The PDK used here is IHP SG13G2 with a modified .lib file: the timing, capacitance and power values were changed, while the .lef, .gds and wire RC files are unchanged. All results below are for the modified .lib, and differ from what the original PDK gives.

**src/rtl/fetch_sequencer_if.sv**
```systemverilog
// Fetch-stage bundle: instruction-memory word, ID/EX hazard fields and branch
// resolution in, program counter and pipeline-register controls out.
interface fetch_sequencer_if #(
  parameter int PC_WIDTH = 8
);
  logic [31:0]         instruction;
  logic [4:0]          id_rs1;
  logic [4:0]          id_rs2;
  logic                idex_mem_read;
  logic [4:0]          idex_rd;
  logic                branch_taken;
  logic [PC_WIDTH-1:0] branch_target;
  logic [PC_WIDTH-1:0] pc;
  logic                if_id_write;
  logic                if_id_flush;
  logic                id_ex_bubble;
  logic                halted;
  logic [15:0]         stall_count;

  // Pipeline side: supplies fetched word, hazard info and branch outcome.
  modport master (
    output instruction, id_rs1, id_rs2, idex_mem_read, idex_rd,
           branch_taken, branch_target,
    input  pc, if_id_write, if_id_flush, id_ex_bubble, halted, stall_count
  );

  // Sequencer side: consumes hazard info, owns pc and the IF/ID controls.
  modport slave (
    input  instruction, id_rs1, id_rs2, idex_mem_read, idex_rd,
           branch_taken, branch_target,
    output pc, if_id_write, if_id_flush, id_ex_bubble, halted, stall_count
  );
endinterface

```
**src/rtl/fetch_sequencer.sv**
```systemverilog
// Instruction-fetch sequencer: owns the program counter and decides each cycle
// between advancing, stalling on a load-use hazard, redirecting on a taken
// branch, and draining the pipeline after a halt word is fetched.
module fetch_sequencer #(
  parameter int          PC_WIDTH     = 8,
  parameter int          RESET_PC     = 0,
  parameter int          PC_STEP      = 4,
  parameter logic [31:0] HALT_WORD    = 32'h0000_0073,
  parameter int          DRAIN_CYCLES = 3
) (
  input  logic               clk,
  input  logic               reset,
  fetch_sequencer_if.slave   bus
);

  localparam int CNT_W = (DRAIN_CYCLES > 1) ? $clog2(DRAIN_CYCLES) : 1;
  localparam logic [CNT_W-1:0]    DRAIN_LAST = CNT_W'(DRAIN_CYCLES - 1);
  localparam logic [PC_WIDTH-1:0] PC_RESET   = PC_WIDTH'(RESET_PC);
  localparam logic [PC_WIDTH-1:0] PC_INC     = PC_WIDTH'(PC_STEP);
  localparam logic [15:0]         STALL_MAX  = 16'hFFFF;

  typedef enum logic [1:0] {
    RUN   = 2'd0,
    DRAIN = 2'd1,
    HALT  = 2'd2
  } state_t;

  state_t              state_q, state_d;
  logic [PC_WIDTH-1:0] pc_q, pc_d;
  logic [CNT_W-1:0]    drain_cnt_q, drain_cnt_d;
  logic                halted_q, halted_d;
  logic [15:0]         stall_count_q, stall_count_d;

  logic                load_use;
  logic                is_halt_word;
  logic [15:0]         stall_count_inc;
  logic                if_id_write_c;
  logic                if_id_flush_c;
  logic                id_ex_bubble_c;

  // Hazard detection against the instruction in EX; a load writing x0 never
  // creates a dependency. rs2 is compared even when the ID op does not use it.
  always_comb begin
    load_use = bus.idex_mem_read && (bus.idex_rd != 5'd0) &&
               ((bus.idex_rd == bus.id_rs1) || (bus.idex_rd == bus.id_rs2));
    is_halt_word = (bus.instruction == HALT_WORD);
    stall_count_inc = (stall_count_q == STALL_MAX) ? stall_count_q
                                                   : stall_count_q + 16'd1;
  end

  // Next-state and pipeline-control decode; branch beats load-use beats halt.
  always_comb begin
    state_d        = state_q;
    pc_d           = pc_q;
    drain_cnt_d    = drain_cnt_q;
    halted_d       = halted_q;
    stall_count_d  = stall_count_q;
    if_id_write_c  = 1'b0;
    if_id_flush_c  = 1'b0;
    id_ex_bubble_c = 1'b0;

    unique case (state_q)
      RUN: begin
        if (bus.branch_taken) begin
          // Redirect: squash the wrong-path word in IF/ID and anything in ID.
          pc_d           = bus.branch_target;
          if_id_flush_c  = 1'b1;
          id_ex_bubble_c = 1'b1;
        end else if (load_use) begin
          // Hold pc and IF/ID so the dependent op retries once the load lands.
          id_ex_bubble_c = 1'b1;
          stall_count_d  = stall_count_inc;
        end else if (is_halt_word) begin
          // Let the halt word proceed into ID, then stop fetching.
          if_id_write_c = 1'b1;
          state_d       = DRAIN;
          drain_cnt_d   = '0;
        end else begin
          if_id_write_c = 1'b1;
          pc_d          = pc_q + PC_INC;
        end
      end

      DRAIN: begin
        if_id_flush_c = 1'b1;
        if (bus.branch_taken) begin
          // An older branch still in EX overrules the halt behind it.
          pc_d           = bus.branch_target;
          id_ex_bubble_c = 1'b1;
          state_d        = RUN;
          drain_cnt_d    = '0;
        end else begin
          if (load_use) begin
            id_ex_bubble_c = 1'b1;
            stall_count_d  = stall_count_inc;
          end
          if (drain_cnt_q == DRAIN_LAST) begin
            state_d  = HALT;
            halted_d = 1'b1;
          end else begin
            drain_cnt_d = drain_cnt_q + CNT_W'(1);
          end
        end
      end

      HALT: begin
        // Terminal until reset; late branches are ignored.
        if_id_flush_c  = 1'b1;
        id_ex_bubble_c = 1'b1;
        halted_d       = 1'b1;
      end

      default: begin
        state_d = RUN;
      end
    endcase

    // Keep the downstream registers quiet while reset is held.
    if (reset) begin
      if_id_write_c  = 1'b0;
      if_id_flush_c  = 1'b1;
      id_ex_bubble_c = 1'b1;
    end
  end

  // Architectural state registers with synchronous reset.
  always_ff @(posedge clk) begin
    if (reset) begin
      state_q       <= RUN;
      pc_q          <= PC_RESET;
      drain_cnt_q   <= '0;
      halted_q      <= 1'b0;
      stall_count_q <= '0;
    end else begin
      state_q       <= state_d;
      pc_q          <= pc_d;
      drain_cnt_q   <= drain_cnt_d;
      halted_q      <= halted_d;
      stall_count_q <= stall_count_d;
    end
  end

  assign bus.pc           = pc_q;
  assign bus.halted       = halted_q;
  assign bus.stall_count  = stall_count_q;
  assign bus.if_id_write  = if_id_write_c;
  assign bus.if_id_flush  = if_id_flush_c;
  assign bus.id_ex_bubble = id_ex_bubble_c;

endmodule

```
**src/flat_wrapper.sv**
```systemverilog
// flat-port wrapper written by rule: the top's interface ports become plain ports
module fetch_sequencer_flat 
#(
  parameter int          PC_WIDTH     = 8,
  parameter int          RESET_PC     = 0,
  parameter int          PC_STEP      = 4,
  parameter logic [31:0] HALT_WORD    = 32'h0000_0073,
  parameter int          DRAIN_CYCLES = 3
)
  (clk, reset, bus_instruction, bus_id_rs1, bus_id_rs2, bus_idex_mem_read, bus_idex_rd, bus_branch_taken, bus_branch_target, bus_pc, bus_if_id_write, bus_if_id_flush, bus_id_ex_bubble, bus_halted, bus_stall_count);
  fetch_sequencer_if #(.PC_WIDTH(PC_WIDTH)) bus_i ();
  input  logic clk;
  input  logic reset;
  input wire logic [$bits(bus_i.instruction)-1:0] bus_instruction;
  input wire logic [$bits(bus_i.id_rs1)-1:0] bus_id_rs1;
  input wire logic [$bits(bus_i.id_rs2)-1:0] bus_id_rs2;
  input wire logic [$bits(bus_i.idex_mem_read)-1:0] bus_idex_mem_read;
  input wire logic [$bits(bus_i.idex_rd)-1:0] bus_idex_rd;
  input wire logic [$bits(bus_i.branch_taken)-1:0] bus_branch_taken;
  input wire logic [$bits(bus_i.branch_target)-1:0] bus_branch_target;
  output wire logic [$bits(bus_i.pc)-1:0] bus_pc;
  output wire logic [$bits(bus_i.if_id_write)-1:0] bus_if_id_write;
  output wire logic [$bits(bus_i.if_id_flush)-1:0] bus_if_id_flush;
  output wire logic [$bits(bus_i.id_ex_bubble)-1:0] bus_id_ex_bubble;
  output wire logic [$bits(bus_i.halted)-1:0] bus_halted;
  output wire logic [$bits(bus_i.stall_count)-1:0] bus_stall_count;
  assign bus_i.instruction = bus_instruction;
  assign bus_i.id_rs1 = bus_id_rs1;
  assign bus_i.id_rs2 = bus_id_rs2;
  assign bus_i.idex_mem_read = bus_idex_mem_read;
  assign bus_i.idex_rd = bus_idex_rd;
  assign bus_i.branch_taken = bus_branch_taken;
  assign bus_i.branch_target = bus_branch_target;
  assign bus_pc = bus_i.pc;
  assign bus_if_id_write = bus_i.if_id_write;
  assign bus_if_id_flush = bus_i.if_id_flush;
  assign bus_id_ex_bubble = bus_i.id_ex_bubble;
  assign bus_halted = bus_i.halted;
  assign bus_stall_count = bus_i.stall_count;
  fetch_sequencer #(.PC_WIDTH(PC_WIDTH), .RESET_PC(RESET_PC), .PC_STEP(PC_STEP), .HALT_WORD(HALT_WORD), .DRAIN_CYCLES(DRAIN_CYCLES)) u_core (.clk(clk), .reset(reset), .bus(bus_i));
endmodule
```
**config.mk**
```make
export PLATFORM = ihp-sg13g2
export DESIGN_NAME = fetch_sequencer_flat
export DESIGN_NICKNAME = d
export VERILOG_FILES = /design/src/rtl/fetch_sequencer_if.sv /design/src/rtl/fetch_sequencer.sv /design/src/flat_wrapper.sv
export SDC_FILE = /design/constraint.sdc
export NUM_CORES = 1
export LEC_CHECK = 0
export BUFFER_PORTS_ARGS = -buffer_cell sg13g2_buf_1
export CORE_MARGIN = 24
export CORE_UTILIZATION = 55
export DETAILED_ROUTE_END_ITERATION = 10
export GPL_ROUTABILITY_DRIVEN = 0
export HOLD_SLACK_MARGIN = 0.1
export LIB_FILES = /design/modified/sg13g2_stdcell_typ_1p20V_25C.lib
export PLACE_DENSITY_LB_ADDON = 0.12
export SLEW_MARGIN = 20
export SYNTH_ARGS = -nofsm -noshare
export SYNTH_HDL_FRONTEND = slang
export SYNTH_SLANG_ARGS = --single-unit
export TNS_END_PERCENT = 50
```
**constraint.sdc**
```tcl
create_clock -name clk -period 3.8 [get_ports clk]
set_input_delay 0 -clock clk [delete_from_list [all_inputs] [get_ports clk]]
set_output_delay 0 -clock clk [all_outputs]
set_load 0.01 [all_outputs]
```
**ihp-sg13g2_excerpts/config.mk**
```make
# Some lines of ihp-sg13g2/config.mk
# The design's config.mk overrides what is set with ?=.
export DONT_USE_CELLS += \
sg13g2_lgcp_1 \
sg13g2_sighold \
sg13g2_slgcp_1 \
sg13g2_dfrbp_2
export IO_PLACER_V ?= Metal2
export IO_PLACER_H ?= Metal3
export MIN_ROUTING_LAYER    ?= Metal2
export MAX_ROUTING_LAYER    ?= Metal5
```
**ihp-sg13g2_excerpts/tech.lef**
```lef
# Some lines of ihp-sg13g2/lef/sg13g2_tech.lef
LAYER Metal2
  TYPE ROUTING ;
  DIRECTION VERTICAL ;
  PITCH 0.48 ;
  WIDTH 0.20 ;
END Metal2
LAYER Metal3
  TYPE ROUTING ;
  DIRECTION HORIZONTAL ;
  PITCH 0.42 ;
  WIDTH 0.20 ;
END Metal3
LAYER Metal4
  TYPE ROUTING ;
  DIRECTION VERTICAL ;
  PITCH 0.48 ;
  WIDTH 0.20 ;
END Metal4
LAYER Metal5
  TYPE ROUTING ;
  DIRECTION HORIZONTAL ;
  PITCH 0.42 ;
  WIDTH 0.20 ;
END Metal5
# Some lines of ihp-sg13g2/lef/sg13g2_stdcell.lef
SITE CoreSite
  CLASS CORE ;
  SIZE 0.48 BY 3.78 ;
END CoreSite
```
**ihp-sg13g2_excerpts/setRC.tcl**
```tcl
# Some lines of ihp-sg13g2/setRC.tcl
# Resistance in kohm and capacitance in pF, per um of wire. Final timing uses extracted values instead.
set_layer_rc -layer Metal2 -resistance 2.53519E-03 -capacitance 1.69121E-04
set_layer_rc -layer Metal3 -resistance 1.54329E-03 -capacitance 1.82832E-04
set_layer_rc -layer Metal4 -resistance 6.31424E-04 -capacitance 1.66454E-04
set_layer_rc -layer Metal5 -resistance 6.84051E-04 -capacitance 8.57431E-05
set_wire_rc -signal -resistance 2.07259E-03 -capacitance 1.73072E-04
set_wire_rc -clock -resistance 2.48603E-03 -capacitance 1.44812E-04
```
**ihp-sg13g2_excerpts/modified/cells.lib**
```liberty
/* modified .lib (not the original values) */
/* Excerpt of the modified library that the flow read. Cells: for some kinds of gate, the type with
   the most instances after synthesis of run 1. It also covers part of the worst setup path after
   layout of run 1. Delay tables are given for some arcs of that path, cut to the rows and columns
   near its slews and loads. Where several tables fit an arc's edges, the slowest sets its delay;
   tables that set no delay on this path are left out. Further tables are examples, with their first
   few index points only. Other cells, attributes and tables are omitted. */
/* /design/modified/sg13g2_stdcell_typ_1p20V_25C.lib (modified) */
library (sg13g2_stdcell_typ_1p20V_25C) {
  delay_model : table_lookup;
  capacitive_load_unit (1,pf);
  leakage_power_unit : "1pW";
  time_unit : "1ns";
  voltage_unit : "1V";
  nom_voltage : 1.2;
  power_lut_template (POWER_7x7ds1) {
    variable_1 : input_transition_time;
    variable_2 : total_output_net_capacitance;
  }
  lu_table_template (TIMING_DELAY_7x7ds1) {
    variable_1 : input_net_transition;
    variable_2 : total_output_net_capacitance;
  }
  power_lut_template (passive_POWER_7x1ds1) {
    variable_1 : input_transition_time;
  }
  cell (sg13g2_a21oi_1) {
    area : 9.072;
    cell_leakage_power : 69.831;
    pin (Y) {
      direction : "output";
      function : "!((A1*A2)+B1)";
      timing () {
        related_pin : "A1";
        timing_sense : negative_unate;
        timing_type : combinational;
        cell_rise (TIMING_DELAY_7x7ds1) {
          index_1 ("0.0186, 0.0966, 0.174");
          index_2 ("0.001, 0.0234, 0.039");
          values ( \
            "0.064267, 0.244823, 0.368168", \
            "0.0995275, 0.289292, 0.413218", \
            "0.118829, 0.326679, 0.452182" \
          );
        }
      }
    }
    pin (A1) {
      direction : "input";
      capacitance : 0.00253169;
      rise_capacitance : 0.00250817;
      fall_capacitance : 0.00255521;
    }
    pin (A2) {
      direction : "input";
      capacitance : 0.00256157;
      rise_capacitance : 0.00260049;
      fall_capacitance : 0.00252265;
    }
    pin (B1) {
      direction : "input";
      capacitance : 0.00241776;
      rise_capacitance : 0.00247699;
      fall_capacitance : 0.00235854;
    }
  }
  cell (sg13g2_and2_1) {
    area : 9.072;
    pin (X) {
      direction : "output";
      function : "(A*B)";
      timing () {
        related_pin : "B";
        timing_sense : positive_unate;
        timing_type : combinational;
        cell_fall (TIMING_DELAY_7x7ds1) {
          index_1 ("0.0186, 0.0966");
          index_2 ("0.001, 0.0234");
          values ( \
            "0.0485414, 0.0931924", \
            "0.0769191, 0.122463" \
          );
        }
      }
    }
    pin (A) {
      direction : "input";
      capacitance : 0.00221203;
      rise_capacitance : 0.0022136;
      fall_capacitance : 0.00221044;
    }
    pin (B) {
      direction : "input";
      capacitance : 0.00220642;
      rise_capacitance : 0.00225286;
      fall_capacitance : 0.00215998;
    }
  }
  cell (sg13g2_and4_1) {
    area : 14.5152;
    cell_leakage_power : 66.84;
    pin (X) {
      direction : "output";
      function : "(A*B*C*D)";
    }
    pin (A) {
      direction : "input";
      capacitance : 0.0020617;
      rise_capacitance : 0.00205007;
      fall_capacitance : 0.00207333;
    }
    pin (B) {
      direction : "input";
      capacitance : 0.00217134;
      rise_capacitance : 0.00220133;
      fall_capacitance : 0.00214134;
    }
    pin (C) {
      direction : "input";
      capacitance : 0.00216734;
      rise_capacitance : 0.00220542;
      fall_capacitance : 0.00212925;
    }
    pin (D) {
      direction : "input";
      capacitance : 0.00217426;
      rise_capacitance : 0.00222056;
      fall_capacitance : 0.00212795;
    }
  }
  cell (sg13g2_buf_1) {
    area : 7.2576;
    cell_leakage_power : 56.2617;
    pin (X) {
      direction : "output";
      function : "A";
    }
    pin (A) {
      direction : "input";
      capacitance : 0.00221812;
      rise_capacitance : 0.00224688;
      fall_capacitance : 0.00218937;
    }
  }
  cell (sg13g2_dfrbpq_1) {
    area : 48.9888;
    cell_leakage_power : 214.417;
    pin (Q) {
      direction : "output";
      function : "IQ";
      timing () {
        related_pin : "CLK";
        timing_sense : non_unate;
        timing_type : rising_edge;
        cell_rise (TIMING_DELAY_7x7ds1) {
          index_1 ("0.0186, 0.0966, 0.174");
          index_2 ("0.001, 0.0234");
          values ( \
            "0.207895, 0.294669", \
            "0.257864, 0.345404", \
            "0.292004, 0.379383" \
          );
        }
      }
    }
    pin (CLK) {
      direction : "input";
      capacitance : 0.00188338;
      rise_capacitance : 0.00201916;
      fall_capacitance : 0.00172498;
      internal_power () {
        rise_power (passive_POWER_7x1ds1) {
          index_1 ("0.0186, 0.0966");
          values ( \
            "0.0127038, 0.0122596" \
          );
        }
      }
    }
    pin (D) {
      direction : "input";
      capacitance : 0.000965342;
      rise_capacitance : 0.00095848;
      fall_capacitance : 0.00097221;
    }
    pin (RESET_B) {
      direction : "input";
      capacitance : 0.00345893;
      rise_capacitance : 0.00346568;
      fall_capacitance : 0.0034533;
    }
    ff (IQ,IQN) {
      clear : "RESET_B'";
      clocked_on : "CLK";
      next_state : "D";
    }
  }
  cell (sg13g2_dlygate4sd3_1) {
    area : 16.3296;
    pin (X) {
      direction : "output";
      function : "A";
      timing () {
        related_pin : "A";
        timing_sense : positive_unate;
        timing_type : combinational;
        cell_rise (TIMING_DELAY_7x7ds1) {
          index_1 ("0.0966, 0.174");
          index_2 ("0.001, 0.0234, 0.039");
          values ( \
            "0.55922, 0.672236, 0.737141", \
            "0.602727, 0.715623, 0.78081" \
          );
        }
      }
    }
    pin (A) {
      direction : "input";
      capacitance : 0.00147171;
      rise_capacitance : 0.0014535;
      fall_capacitance : 0.00148994;
    }
  }
  cell (sg13g2_inv_1) {
    area : 5.4432;
    cell_leakage_power : 36.5419;
    pin (Y) {
      direction : "output";
      function : "!(A)";
      timing () {
        related_pin : "A";
        timing_sense : negative_unate;
        timing_type : combinational;
        cell_rise (TIMING_DELAY_7x7ds1) {
          index_1 ("0.0186, 0.0966, 0.174");
          index_2 ("0.001, 0.0234, 0.039");
          values ( \
            "0.0203591, 0.0840479, 0.126856", \
            "0.0394351, 0.126105, 0.170619", \
            "0.0489647, 0.15942, 0.209125" \
          );
        }
      }
    }
    pin (A) {
      direction : "input";
      capacitance : 0.00275275;
      rise_capacitance : 0.00280243;
      fall_capacitance : 0.00270308;
    }
  }
  cell (sg13g2_mux2_1) {
    area : 18.144;
    cell_leakage_power : 130.56;
    pin (X) {
      direction : "output";
      function : "(!S*A0)+(S*A1)";
      timing () {
        related_pin : "A0";
        timing_sense : positive_unate;
        timing_type : combinational;
        cell_rise (TIMING_DELAY_7x7ds1) {
          index_1 ("0.0186, 0.0966, 0.174");
          index_2 ("0.001, 0.0234");
          values ( \
            "0.0948702, 0.179673", \
            "0.137516, 0.222718", \
            "0.166536, 0.252811" \
          );
        }
      }
    }
    pin (A0) {
      direction : "input";
      capacitance : 0.00205761;
      rise_capacitance : 0.00208903;
      fall_capacitance : 0.00202618;
    }
    pin (A1) {
      direction : "input";
      capacitance : 0.00213461;
      rise_capacitance : 0.00216591;
      fall_capacitance : 0.00210332;
    }
    pin (S) {
      direction : "input";
      capacitance : 0.00373723;
      rise_capacitance : 0.00377148;
      fall_capacitance : 0.00370298;
    }
  }
  cell (sg13g2_nand2_1) {
    area : 7.2576;
    cell_leakage_power : 34.1232;
    pin (Y) {
      direction : "output";
      function : "!(A*B)";
      timing () {
        related_pin : "A";
        timing_sense : negative_unate;
        timing_type : combinational;
        cell_fall (TIMING_DELAY_7x7ds1) {
          index_1 ("0.0186, 0.0966");
          index_2 ("0.001, 0.0234");
          values ( \
            "0.0310538, 0.127866", \
            "0.0545191, 0.170567" \
          );
        }
      }
      internal_power () {
        related_pin : "B";
        rise_power (POWER_7x7ds1) {
          index_1 ("0.0186, 0.0966, 0.174");
          index_2 ("0.001, 0.0234");
          values ( \
            "0.00285804, 0.00307421", \
            "0.00263453, 0.00287476", \
            "0.00280498, 0.00278441" \
          );
        }
      }
    }
    pin (A) {
      direction : "input";
      capacitance : 0.00265506;
      rise_capacitance : 0.00269343;
      fall_capacitance : 0.00261668;
    }
    pin (B) {
      direction : "input";
      capacitance : 0.00273987;
      rise_capacitance : 0.00284835;
      fall_capacitance : 0.00263138;
    }
  }
  cell (sg13g2_nor2_1) {
    area : 7.2576;
    cell_leakage_power : 61.3634;
    pin (Y) {
      direction : "output";
      function : "!(A+B)";
    }
    pin (A) {
      direction : "input";
      capacitance : 0.00276702;
      rise_capacitance : 0.00274108;
      fall_capacitance : 0.00279295;
    }
    pin (B) {
      direction : "input";
      capacitance : 0.00265634;
      rise_capacitance : 0.00272342;
      fall_capacitance : 0.00258926;
    }
  }
  cell (sg13g2_nor4_1) {
    area : 10.8864;
    pin (Y) {
      direction : "output";
      function : "!(A+B+C+D)";
      timing () {
        related_pin : "A";
        timing_sense : negative_unate;
        timing_type : combinational;
        cell_rise (TIMING_DELAY_7x7ds1) {
          index_1 ("0.0186, 0.0966");
          index_2 ("0.001, 0.0234, 0.039");
          values ( \
            "0.144838, 0.478252, 0.707462", \
            "0.176451, 0.510841, 0.740631" \
          );
        }
      }
      timing () {
        related_pin : "C";
        timing_sense : negative_unate;
        timing_type : combinational;
        cell_rise (TIMING_DELAY_7x7ds1) {
          index_1 ("0.0186, 0.0966");
          index_2 ("0.001, 0.0234, 0.039");
          values ( \
            "0.122039, 0.455685, 0.684825", \
            "0.151957, 0.487984, 0.717917" \
          );
        }
      }
      timing () {
        related_pin : "D";
        timing_sense : negative_unate;
        timing_type : combinational;
        cell_rise (TIMING_DELAY_7x7ds1) {
          index_1 ("0.0186, 0.0966");
          index_2 ("0.001, 0.0234");
          values ( \
            "0.089103, 0.425855", \
            "0.119676, 0.4577" \
          );
        }
      }
    }
    pin (A) {
      direction : "input";
      capacitance : 0.00271794;
      rise_capacitance : 0.00268668;
      fall_capacitance : 0.00274919;
    }
    pin (B) {
      direction : "input";
      capacitance : 0.00273273;
      rise_capacitance : 0.00272442;
      fall_capacitance : 0.00274103;
    }
    pin (C) {
      direction : "input";
      capacitance : 0.00270482;
      rise_capacitance : 0.00271741;
      fall_capacitance : 0.00269222;
    }
    pin (D) {
      direction : "input";
      capacitance : 0.00257766;
      rise_capacitance : 0.00266126;
      fall_capacitance : 0.00249406;
    }
  }
  cell (sg13g2_o21ai_1) {
    area : 9.072;
    cell_leakage_power : 56.988;
    pin (Y) {
      direction : "output";
      function : "!((A1+A2)*B1)";
      timing () {
        related_pin : "B1";
        timing_sense : negative_unate;
        timing_type : combinational;
        when : "(!A1 * A2)";
        cell_fall (TIMING_DELAY_7x7ds1) {
          index_1 ("0.0186, 0.0966");
          index_2 ("0.001, 0.0234, 0.039");
          values ( \
            "0.0283952, 0.116642, 0.176407", \
            "0.0477264, 0.153362, 0.214026" \
          );
        }
      }
      internal_power () {
        related_pin : "B1";
        rise_power (POWER_7x7ds1) {
          index_1 ("0.0186, 0.0966");
          index_2 ("0.001, 0.0234");
          values ( \
            "0.00193328, 0.00251954", \
            "0.0017582, 0.0022501" \
          );
        }
      }
    }
    pin (A1) {
      direction : "input";
      capacitance : 0.00340527;
      rise_capacitance : 0.00349882;
      fall_capacitance : 0.00331171;
    }
    pin (A2) {
      direction : "input";
      capacitance : 0.00337401;
      rise_capacitance : 0.00356282;
      fall_capacitance : 0.0031852;
    }
    pin (B1) {
      direction : "input";
      capacitance : 0.00324173;
      rise_capacitance : 0.00333262;
      fall_capacitance : 0.00315084;
    }
  }
  cell (sg13g2_or4_1) {
    area : 14.5152;
    cell_leakage_power : 64.5367;
    pin (X) {
      direction : "output";
      function : "(A+B+C+D)";
      timing () {
        related_pin : "A";
        timing_sense : positive_unate;
        timing_type : combinational;
        cell_rise (TIMING_DELAY_7x7ds1) {
          index_1 ("0.0186, 0.0966");
          index_2 ("0.001, 0.0234, 0.039");
          values ( \
            "0.0817355, 0.166001, 0.219465", \
            "0.133862, 0.217943, 0.271425" \
          );
        }
      }
    }
    pin (A) {
      direction : "input";
      capacitance : 0.00219967;
      rise_capacitance : 0.00221087;
      fall_capacitance : 0.00218848;
    }
    pin (B) {
      direction : "input";
      capacitance : 0.00212258;
      rise_capacitance : 0.00215241;
      fall_capacitance : 0.00209275;
    }
    pin (C) {
      direction : "input";
      capacitance : 0.00209473;
      rise_capacitance : 0.00213806;
      fall_capacitance : 0.00205141;
    }
    pin (D) {
      direction : "input";
      capacitance : 0.00202495;
      rise_capacitance : 0.00211358;
      fall_capacitance : 0.00193631;
    }
  }
  cell (sg13g2_tiehi) {
    area : 7.2576;
    cell_leakage_power : 30.1944;
    pin (L_HI) {
      direction : "output";
      function : "1";
    }
  }
  cell (sg13g2_xor2_1) {
    area : 14.5152;
    cell_leakage_power : 118.283;
    pin (X) {
      direction : "output";
      function : "(A^B)";
      timing () {
        related_pin : "A";
        timing_sense : non_unate;
        timing_type : combinational;
        cell_rise (TIMING_DELAY_7x7ds1) {
          index_1 ("0.0186, 0.0966");
          index_2 ("0.001, 0.0234, 0.039");
          values ( \
            "0.0563772, 0.18304, 0.269792", \
            "0.083846, 0.214816, 0.30185" \
          );
        }
      }
    }
    pin (A) {
      direction : "input";
      capacitance : 0.0053431;
      rise_capacitance : 0.00540669;
      fall_capacitance : 0.0052795;
    }
    pin (B) {
      direction : "input";
      capacitance : 0.00477612;
      rise_capacitance : 0.0048516;
      fall_capacitance : 0.00470064;
    }
  }
}
```
(results with the modified .lib)
; ---- The excerpt's cells in the synthesized netlist of run 1
[synth_cells_by_type]
columns = cell, count, total_area_um2
row1 = dfrbpq_1, 29, 1420.7
row2 = nand2_1, 25, 181.4
row3 = nor2_1, 20, 145.2
row4 = o21ai_1, 17, 154.2
row5 = a21oi_1, 14, 127.0
row6 = nor4_1, 12, 130.6
row7 = xor2_1, 10, 145.2
row8 = inv_1, 8, 43.5
row9 = mux2_1, 7, 127.0
row10 = or4_1, 5, 72.6
row11 = buf_1, 5, 36.3
row12 = and4_1, 4, 58.1
row13 = and2_1, 2, 18.1
row14 = tiehi, 1, 7.3
row15 = other types (21), 80, 923.4
row16 = total, 239, 3590.6

; ---- Worst setup path after layout of run 1, arc by arc
; Extracted parasitics: loads include the wires, and delays are computed at the effective capacitance, not at the whole load.
[layout_path_start]
kind = input -> register
port_arrival_ns = 0.0000
[layout_path_arcs]
columns = cell, arc, edges, wire_delay_in_ns, in_slew_ns, fanout, output_load_pF, cell_delay_ns
row1 = dlygate4sd3_1, A->X, fall->fall, 0.0000, 0.0001, 1, 0.0031, 0.5161
row2 = buf_1, A->X, fall->fall, 0.0000, 0.0539, 1, 0.0031, 0.1055
row3 = nor4_1, D->Y, fall->rise, 0.0000, 0.0307, 1, 0.0018, 0.1051
row4 = dlygate4sd3_1, A->X, rise->rise, 0.0000, 0.1174, 1, 0.0055, 0.5934
row5 = nand2_1, A->Y, rise->fall, 0.0001, 0.0625, 3, 0.0136, 0.1045
row6 = dlygate4sd3_1, A->X, fall->fall, 0.0002, 0.1250, 1, 0.0033, 0.6140
row7 = nor4_1, A->Y, fall->rise, 0.0000, 0.0549, 1, 0.0020, 0.1749
row8 = dlygate4sd3_1, A->X, rise->rise, 0.0000, 0.1288, 1, 0.0053, 0.5991
row9 = o21ai_1, B1->Y, rise->fall, 0.0001, 0.0618, 1, 0.0028, 0.0472
row10 = and2_1, B->X, fall->fall, 0.0000, 0.0876, 1, 0.0033, 0.0783
row11 = nor4_1, C->Y, fall->rise, 0.0000, 0.0184, 1, 0.0017, 0.1325
[layout_capture]
arrival_ns = 3.0711
required_ns = 3.9444
path_slack_ns = 0.8733

(results with the modified .lib)
==> impl_metrics.py, run 1 <==
metrics = {
    "outcome": {
        "status": "completed",
    },
    "final_layout": {
        "multi_input_area_um2": 2027,
        "instances_no_fill": 381,
        "final_common_cell": "buf_1",
        "nFillCells": 288,
        "layout_common_cells": "buf_1, dfrbpq_1, tiehi",
        "seq_area_um2": 1421,
        "diodes": 0,
        "drive_gt1_share_pct": 6.037,
        "syn_to_final_growth_pct": 33.55,
        "final_net_count": 439,
    },
    "grt": {
        "grt_usage_pct": 7.114,
        "grt_pass1_wl_mm": 12.85,
        "antenna_found_initial": 0,
        "grt_overflow": 0,
        "grt_pass1_vias": 2116,
        "grt_max_degree": 9,
    },
    "cts": {
        "cts-root-buf": "buf_4",
        "cts_num_sinks": 29,
        "htree_levels": 3,
        "clock_latency_ns": 0.33,
        "cts_tree": "done",
        "clkTransAtPathRegs_ns": 0.05,
        "cts_setup_buffers": 0,
        "clockBufferDepth": 2,
        "cts_buffers": 9,
    },
    "timing": {
        "setup_tns_ns": 0,
        "hold_viol": 0,
        "skew_ns": 0.007050,
        "rsz0062_at_grt": "no",
        "drv_fanout": 0,
        "finalMaxSlewViolations": 0,
        "slew_headroom_pct": 79.68,
        "hold_ws_ns": 0.1602,
        "max_freq_mhz": 341.7,
        "period_needed_ns": 2.927,
        "setup_viol": 0,
        "finalCritPeriodShare_pct": 77.02,
        "worstMarginPinSlew_ns": 0.5094,
    },
    "power_and_ir_drop": {
        "power_mw": 0.7978,
        "switchingPower_mw": 0.09969,
        "p_int_mw": 0.6980,
        "p_seq_share_pct": 60.8,
        "power_frac_comb_pct": 11.2,
        "clock_power_share_pct": 28.1,
        "sw_frac_of_total_pct": 12.50,
        "leakagePower_nw": 53.20,
        "ir_drop_mv": 1.532,
        "powerDensity_nw_per_um2": 166.4,
    },
    "detailed_routing": {
        "routed_via_density": 5.509,
        "vias": 2099,
        "drtIter0Drc": 84,
        "wl_mm": 8.517,
        "drtAntennaViolNets": 0,
        "remaining_drc_errors": 0,
        "post_drt_wl_per_cell_um": 22.35,
        "wl_metal3_mm": 4.305,
        "metal4RoutedLength_um": 300,
        "drt_first_pass_iters": 5,
        "drt-metal2-wl_mm": 3.911,
    },
    "logic_synthesis": {
        "synth_simple_gate_area_share_pct": 35.42,
        "yosys_warnings": 1,
        "synth_comb_area_leader": "simple AND/OR/NAND/NOR gates",
        "synth_compound_area_share_pct": 12.63,
        "synth_seq_cells": 29,
        "syn-instance-count": 239,
        "synth_seq_area_share_pct": 39.57,
        "synthMuxAreaShare_pct": 3.537,
        "yosys.area_share.xor_xnor_pct": 4.851,
        "syn_area_per_cell_um2": 15.02,
        "syn_area_um2": 3591,
        "synthDistinctLibCells": 35,
    },
    "floorplan": {
        "die_w_um": 128.8,
        "die_h_um": 128.8,
        "rows": 20,
        "n_tap_cell": 0,
        "initial_utilization_pct": 58.90,
        "io_pins": 87,
        "dieArea_um2": 16590,
        "core-area_um2": 6096,
    },
    "worst_setup_path": {
        "worstSetupPathType": "in2reg",
        "crit_arrival_ns": 3.07,
        "worst-path-buf-inv": 5,
        "cpPeakStageDelay_ns": 0.61,
        "start_kind": "input pin",
        "crit_path_top_delay_cell": "dlygate4sd3_1",
        "path_common_cell": "dlygate4sd3_1",
        "crit_chain": "dlygate4sd3_1, buf_1, nor4_1, dlygate4sd3_1, nand2_1, dlygate4sd3_1, nor4_1, dlygate4sd3_1, o21ai_1, and2_1, nor4_1",
        "crit_family": "buffers and inverters",
        "critPathCaptureType": "flip-flop",
        "critical_path.max_fanout": 3,
        "worstPathRequired_ns": 3.94,
    },
    "min_path": {
        "min_path_type": "in2reg",
    },
    "placement": {
        "hpwl_mm": 6.906,
        "dpl.cell_count": 354,
        "numPortBuffers": 86,
    },
    "job": {
        "cap_violations": 0,
    },
}
[worst paths after layout]
path | from | to | slack, ns | depth (start not counted)
setup / recovery | bus_instruction[29] | u_core.state_q[0] | 0.87 | 11
hold / removal | bus_instruction[3] | u_core.drain_cnt_q[1] | 0.16 | 5
setup reg to reg | u_core.state_q[1] | u_core.bus.pc[6] | 1.78 | 6
hold reg to reg | u_core.bus.pc[7] | u_core.bus.pc[7] | 0.39 | 2
[worst min-delay path: stages]
cell	delay [ns]
buf_1	0.09
nor4_1	0.05
nand3_1	0.05
nor4_1	0.06
a221oi_1	0.14
[through the flow]
step	utilization [%]	worst slack (ns)	instance area (µm²)
2_1_floorplan	-	2.355	3794
3_3_place_gp	72.14	2.051	4398
3_5_place_dp	72.14	1.944	4398
4_1_cts	78.66	0.9335	4795
5_1_grt	78.66	0.7095	4795
6_report	78.66	0.8733	4795
[cell families (layout without fill, tap and decap cells)]
family	after synthesis	after routing
flops	29	29
simple gates	129	129
other cells	1	29
xor+xnor	12	12
buf+inv	17	131
compound gates	44	44
mux	7	7
[cell usage after synthesis]
cell type  instances  area share, %
dfrbpq_1          29             40
nand2_1           25            5.1
nor2_1            20            4.0
o21ai_1           17            4.3
a21oi_1           14            3.5
nor3_1            12            3.0
nor4_1            12            3.6
nor2b_1           10            2.5
xor2_1            10            4.0
nand2b_1           9            2.3
inv_1              8            1.2
mux2_1             7            3.5
nand4_1            7            2.1
nand3_1            6            1.5
buf_1              5            1.0
or4_1              5            2.0
a21oi_2            4            1.6
and4_1             4            1.6
a21o_1             3            1.1
a221oi_1           3            1.2
a22oi_1            3           0.91
nor3_2             3            1.4
or3_1              3            1.1
or3_2              3            1.2
and2_1             2           0.51
buf_2              2           0.51
nand3b_1           2           0.71
nor4_2             2            1.2
or4_2              2           0.91
xnor2_1            2           0.81
and3_1             1           0.35
buf_4              1           0.40
buf_8              1           0.66
or2_1              1           0.25
tiehi              1           0.20
[sequential cells by signal, summed over array words and instances, names as in the netlist]
signal	flops
u_core.drain_cnt_q	2
u_core.bus.halted	1
u_core.state_q	2
u_core.bus.stall_count	16
u_core.bus.pc	8
[what timing repair did]
item | CTS | global route
setup endpoints to repair | 0 | 0
gates resized for setup | 0 | 0
hold endpoints to repair | 10 | 0
hold buffers | 15 | 0
[layer usage]
| metal | track usage [%] | vias up | part of all wire [%] |
|---|---|---|---|
| Metal1 | - | 1143 | - |
| Metal4 | 0 | 0 | 3.5 |
| Metal2 | 16.14 | 900 | 46 |
| Metal5 | 0 | - | 0 |
| Metal3 | 12.67 | 56 | 51 |
[cell type report]
class | instances | share of cell area [%]
clock buffer | 12 | 3.178
multi-input combinational | 192 | 42.26
tie | 29 | 4.389
sequential | 29 | 29.63
inverter | 8 | 0.9081
timing repair buffer | 111 | 19.64
[power groups by stage]
| stage | Clock (mW) | Combinational [mW] | Sequential (mW) |
|---|---|---|---|
| floorplan | 0 | 0.0426 | 0.492 |
| CTS | 0.229 | 0.0880 | 0.484 |
| finish | 0.224 | 0.0891 | 0.485 |
| global placement | 0 | 0.0737 | 0.492 |
| global route | 0.242 | 0.0965 | 0.484 |
| detailed placement | 0 | 0.0757 | 0.492 |
Note: power is estimated with default switching activity, not from simulation.
==> run 2, diff against run 1 <==
--- a/config.mk
+++ b/config.mk
@@ -7,7 +7,7 @@
 export LEC_CHECK = 0
 export BUFFER_PORTS_ARGS = -buffer_cell sg13g2_buf_1
 export CORE_MARGIN = 24
-export CORE_UTILIZATION = 55
+export CORE_UTILIZATION = 51
 export DETAILED_ROUTE_END_ITERATION = 10
 export GPL_ROUTABILITY_DRIVEN = 0
 export HOLD_SLACK_MARGIN = 0.1
==> constraint.sdc (replaced) <==
create_clock -name clk -period 3 [get_ports clk]
set_input_delay 0 -clock clk [delete_from_list [all_inputs] [get_ports clk]]
set_output_delay 0 -clock clk [all_outputs]
set_load 0.01 [all_outputs]
(results with the modified .lib)
==> impl_metrics.py, run 2 (synthesized netlist as in run 1, its figures left out) <==
metrics = {
    "detailed_routing": {
        "wl_mm": 8.493,
        "drtAntennaViolNets": 0,
        "wl_metal3_mm": 4.153,
        "remaining_drc_errors": 0,
        "vias": 2007,
        "routed_via_density": 5.268,
        "drt-metal2-wl_mm": 4.256,
        "drtIter0Drc": 68,
        "post_drt_wl_per_cell_um": 22.29,
        "metal4RoutedLength_um": 78,
        "drt_first_pass_iters": 4,
    },
    "floorplan": {
        "dieArea_um2": 17400,
        "io_pins": 87,
        "rows": 21,
        "n_tap_cell": 0,
        "die_w_um": 131.9,
        "die_h_um": 131.9,
        "initial_utilization_pct": 54.16,
        "core-area_um2": 6630,
    },
    "timing": {
        "finalCritPeriodShare_pct": 95.82,
        "slew_headroom_pct": 79.06,
        "drv_fanout": 0,
        "worst_slack_ns": 0.1255,
        "skew_ns": 0.004876,
        "rsz0062_at_grt": "no",
        "setup_tns_ns": 0,
        "finalMaxSlewViolations": 0,
        "max_freq_mhz": 347.9,
        "hold_viol": 0,
        "period_needed_ns": 2.875,
        "setup_viol": 0,
        "worstMarginPinSlew_ns": 0.5250,
    },
    "placement": {
        "numPortBuffers": 86,
        "dp_slack_ns": 1.100,
        "hpwl_mm": 7.072,
    },
    "cts": {
        "htree_levels": 3,
        "clkTransAtPathRegs_ns": 0.05,
        "cts_tree": "done",
        "cts_buffers": 9,
        "cts-root-buf": "buf_4",
        "clock_latency_ns": 0.33,
        "clockBufferDepth": 2,
        "cts.repair.resized": 0,
        "cts_num_sinks": 29,
    },
    "power_and_ir_drop": {
        "power_mw": 1.010,
        "leakagePower_nw": 70.48,
        "ir_drop_mv": 3.055,
        "powerDensity_nw_per_um2": 210.6,
    },
    "worst_setup_path": {
        "crit_arrival_ns": 3.01,
        "start_kind": "input pin",
        "critPathCaptureType": "flip-flop",
        "critical_path.max_fanout": 2,
        "regToRegSetupSlack_ns": 0.65,
        "worstPathRequired_ns": 3.14,
        "worstSetupPathType": "in2reg",
    },
    "grt": {
        "grt_max_degree": 9,
        "grt_pass1_vias": 2165,
        "grt_pass1_wl_mm": 13.22,
        "antenna_found_initial": 0,
        "grt_usage_pct": 6.730,
        "grt_overflow": 0,
    },
    "job": {
        "cap_violations": 0,
    },
    "final_layout": {
        "nFillCells": 332,
        "syn_to_final_growth_pct": 33.55,
        "final_net_count": 439,
        "layout_common_cells": "buf_1, dfrbpq_1, tiehi",
        "multi_input_area_um2": 2027,
        "final_common_cell": "buf_1",
        "diodes": 0,
        "seq_area_um2": 1421,
        "drive_gt1_share_pct": 6.037,
        "largest_reg_flops": 16,
    },
    "min_path": {
        "min_path_type": "in2reg",
    },
    "outcome": {
        "status": "completed",
    },
}
-- run 2: cell counts in the layout (fill, tap and decap cells not counted) --
Identical to the previous run, type by type.
-- run 2: timing repair --
action	in CTS	in global routing
setup buffers	0	0
endpoints found under the setup margin	0	0
endpoints found under the hold margin	10	0
hold buffers	15	0
-- run 2: final cells by class --
type	count	share of cell area [%]
Multi-Input combinational cell	192	42.26
Sequential cell	29	29.63
Timing Repair Buffer	111	19.64
Tie cell	29	4.389
Clock buffer	12	3.178
Inverter	8	0.9081
-- run 2: final timing paths --
| kind | start | end | cells past startpoint |
|---|---|---|---|
| max | bus_instruction[12] | u_core.state_q[0] | 11 |
| min reg2reg | u_core.bus.pc[7] | u_core.bus.pc[7] | 2 |
| min | bus_branch_taken | u_core.drain_cnt_q[1] | 4 |
| max reg2reg | u_core.state_q[1] | u_core.bus.pc[5] | 9 |
-- run 2: where the power goes --
part | switching (mW) | total, mW | internal (mW)
logic | 0.0420 | 0.113 | 0.0711
registers | 0.00525 | 0.614 | 0.609
clock network | 0.0781 | 0.283 | 0.204
-- run 2: layer usage --
metal | GRT usage, % | vias up | part of all wire (%)
Metal1 | - | 1143 | -
Metal2 | 15.86 | 847 | 50
Metal4 | 0 | 2 | 0.92
Metal5 | 0 | - | 0.047
Metal3 | 11.52 | 15 | 49
-- run 2: critical path, cell delays in order --
cell and delay [ns]:
dlygate4sd3_1 0.53, buf_1 0.12, nor4_1 0.14, dlygate4sd3_1 0.60, nand2_1 0.07, dlygate4sd3_1 0.58, nor4_1 0.12, dlygate4sd3_1 0.59
o21ai_1 0.05, and2_1 0.08, nor4_1 0.13
-- run 2: through the flow --
stage	util, %	cell area (µm²)	instances	hold WS (ns)
3_5_place_dp	66.34	4398	354	0.2370
4_1_cts	72.33	4795	381	0.1183
2_1_floorplan	-	3794	267	0.1338
5_1_grt	72.33	4795	381	0.1440
3_3_place_gp	66.34	4398	354	0.2211
6_report	72.33	4795	381	0.1258
==> run 3, diff against run 2 <==
--- a/config.mk
+++ b/config.mk
@@ -6,6 +6,7 @@
 export NUM_CORES = 1
 export LEC_CHECK = 0
 export BUFFER_PORTS_ARGS = -buffer_cell sg13g2_buf_1
+export CORE_ASPECT_RATIO = 1.4
 export CORE_MARGIN = 24
 export CORE_UTILIZATION = 51
 export DETAILED_ROUTE_END_ITERATION = 10
@@ -13,6 +14,7 @@
 export HOLD_SLACK_MARGIN = 0.1
 export LIB_FILES = /design/modified/sg13g2_stdcell_typ_1p20V_25C.lib
 export PLACE_DENSITY_LB_ADDON = 0.12
+export REMOVE_ABC_BUFFERS = 1
 export SLEW_MARGIN = 20
 export SYNTH_ARGS = -nofsm -noshare
 export SYNTH_HDL_FRONTEND = slang
(results with the modified .lib)
==> impl_metrics.py, run 3 (synthesized netlist as in run 1, its figures left out) <==
metrics = {
    "grt": {
        "grt_usage_pct": 6.731,
        "antenna_found_initial": 0,
        "grt_pass1_wl_mm": 12.93,
        "grt_max_degree": 9,
        "grt_pass1_vias": 1994,
        "grt_overflow": 0,
    },
    "outcome": {
        "status": "completed",
    },
    "detailed_routing": {
        "post_drt_wl_per_cell_um": 21.89,
        "routed_via_density": 5.452,
        "drtAntennaViolNets": 0,
        "drtIter0Drc": 162,
        "wl_mm": 8.273,
        "remaining_drc_errors": 0,
        "vias": 2061,
        "drt_first_pass_iters": 4,
    },
    "timing": {
        "rsz0062_at_grt": "no",
        "max_freq_mhz": 423.9,
        "finalMaxSlewViolations": 0,
        "worstMarginPinSlew_ns": 0.4973,
        "finalCritPeriodShare_pct": 78.63,
        "slew_headroom_pct": 80.17,
        "period_needed_ns": 2.359,
        "setup_tns_ns": 0,
        "drv_fanout": 0,
        "skew_ns": 0.006061,
        "hold_viol": 0,
        "setup_viol": 0,
    },
    "cts": {
        "clockBufferDepth": 2,
        "clock_latency_ns": 0.33,
        "cts.repair.resized": 0,
        "cts_buffers": 9,
        "cts_num_sinks": 29,
        "htree_levels": 3,
        "cts_tree": "done",
        "clkTransAtPathRegs_ns": 0.05,
        "cts-root-buf": "buf_4",
    },
    "worst_setup_path": {
        "worstPathRequired_ns": 3.14,
        "worstSetupPathType": "in2reg",
        "regToRegSetupSlack_ns": 1.27,
        "start_kind": "input pin",
        "critical_path.max_fanout": 2,
        "critPathCaptureType": "flip-flop",
        "crit_arrival_ns": 2.50,
    },
    "floorplan": {
        "initial_utilization_pct": 53.85,
        "die_h_um": 147.3,
        "n_tap_cell": 0,
        "rows": 25,
        "die_w_um": 118.9,
        "dieArea_um2": 17510,
        "core-area_um2": 6668,
        "io_pins": 87,
    },
    "final_layout": {
        "drive_gt1_share_pct": 6.085,
        "final_common_cell": "buf_1",
        "final_core_util_pct": 71.18,
        "seq_area_um2": 1421,
        "final_net_count": 436,
        "multi_input_area_um2": 2027,
        "nFillCells": 359,
        "largest_reg_flops": 16,
        "syn_to_final_growth_pct": 32.19,
        "diodes": 0,
        "layout_common_cells": "buf_1, dfrbpq_1, tiehi",
        "instances_no_fill": 378,
    },
    "min_path": {
        "min_path_type": "in2reg",
    },
    "job": {
        "cap_violations": 0,
    },
    "power_and_ir_drop": {
        "power_mw": 1.007,
        "powerDensity_nw_per_um2": 212.1,
        "ir_drop_mv": 2.328,
        "leakagePower_nw": 70.90,
    },
    "placement": {
        "dpl.cell_count": 354,
        "hpwl_mm": 6.899,
        "numPortBuffers": 86,
    },
}
==> run 3: changes by cell type in the layout (fill, tap and decap cells not counted) <==
cell           change
dlygate4sd3_1      -3
==> run 3: stage by stage <==
stage / setup WS, ns / hold slack (ns) / area [µm²]
after floorplan: 1.554 / 0.04843 / 3701
after global placement: 1.200 / 0.2251 / 4398
after detailed placement: 1.122 / 0.2363 / 4398
after CTS: 0.1893 / 0.1115 / 4763
after global routing: 0.4059 / 0.1430 / 4746
final: 0.6412 / 0.1094 / 4746
==> run 3: metal layers <==
metal / global-route usage (%) / part of all wire, % / vias to the layer above / wire [µm]
Metal1: - / - / 1135 / -
Metal2: 18.99 / 58 / 877 / 4806
Metal3: 9.100 / 39 / 49 / 3197
Metal4: 0 / 3.3 / 0 / 269
Metal5: 0 / 0 / - / 0
==> run 3: where the power goes <==
| group | total (mW) | switching [mW] | internal [mW] |
|---|---|---|---|
| sequential | 0.614 | 0.00465 | 0.609 |
| clock | 0.283 | 0.0788 | 0.204 |
| combinational | 0.110 | 0.0411 | 0.0689 |
| total | 1.01 | 0.125 | 0.882 |
==> run 3: path summary, 6_finish.rpt <==
kind | endpoint | depth (start not counted) | start
min reg2reg | u_core.bus.pc[7] | 2 | u_core.bus.pc[7]
min | u_core.state_q[0] | 7 | bus_instruction[21]
max | u_core.state_q[0] | 10 | bus_instruction[13]
max reg2reg | u_core.bus.pc[4] | 8 | u_core.state_q[1]
==> run 3: what timing repair did <==
item	in CTS	in global routing
hold endpoints to repair	10	0
endpoints found under the setup margin	0	1
hold buffers	13	0
setup buffers	0	0
==> run 3: final cells by class <==
class	instances	share of cell area, %
clock buffer	12	3.211
inverter	8	0.9174
multi-input combinational	192	42.70
sequential	29	29.93
tie	29	4.434
timing repair buffer	108	18.81
==> run 3: worst max-delay path, cell delays in order <==
cell,delay (ns)
dlygate4sd3_1,0.52
buf_1,0.13
nor4_1,0.14
dlygate4sd3_1,0.60
nand2_1,0.06
dlygate4sd3_1,0.58
nor4_1,0.18
o21ai_1,0.08
and2_1,0.08
nor4_1,0.14
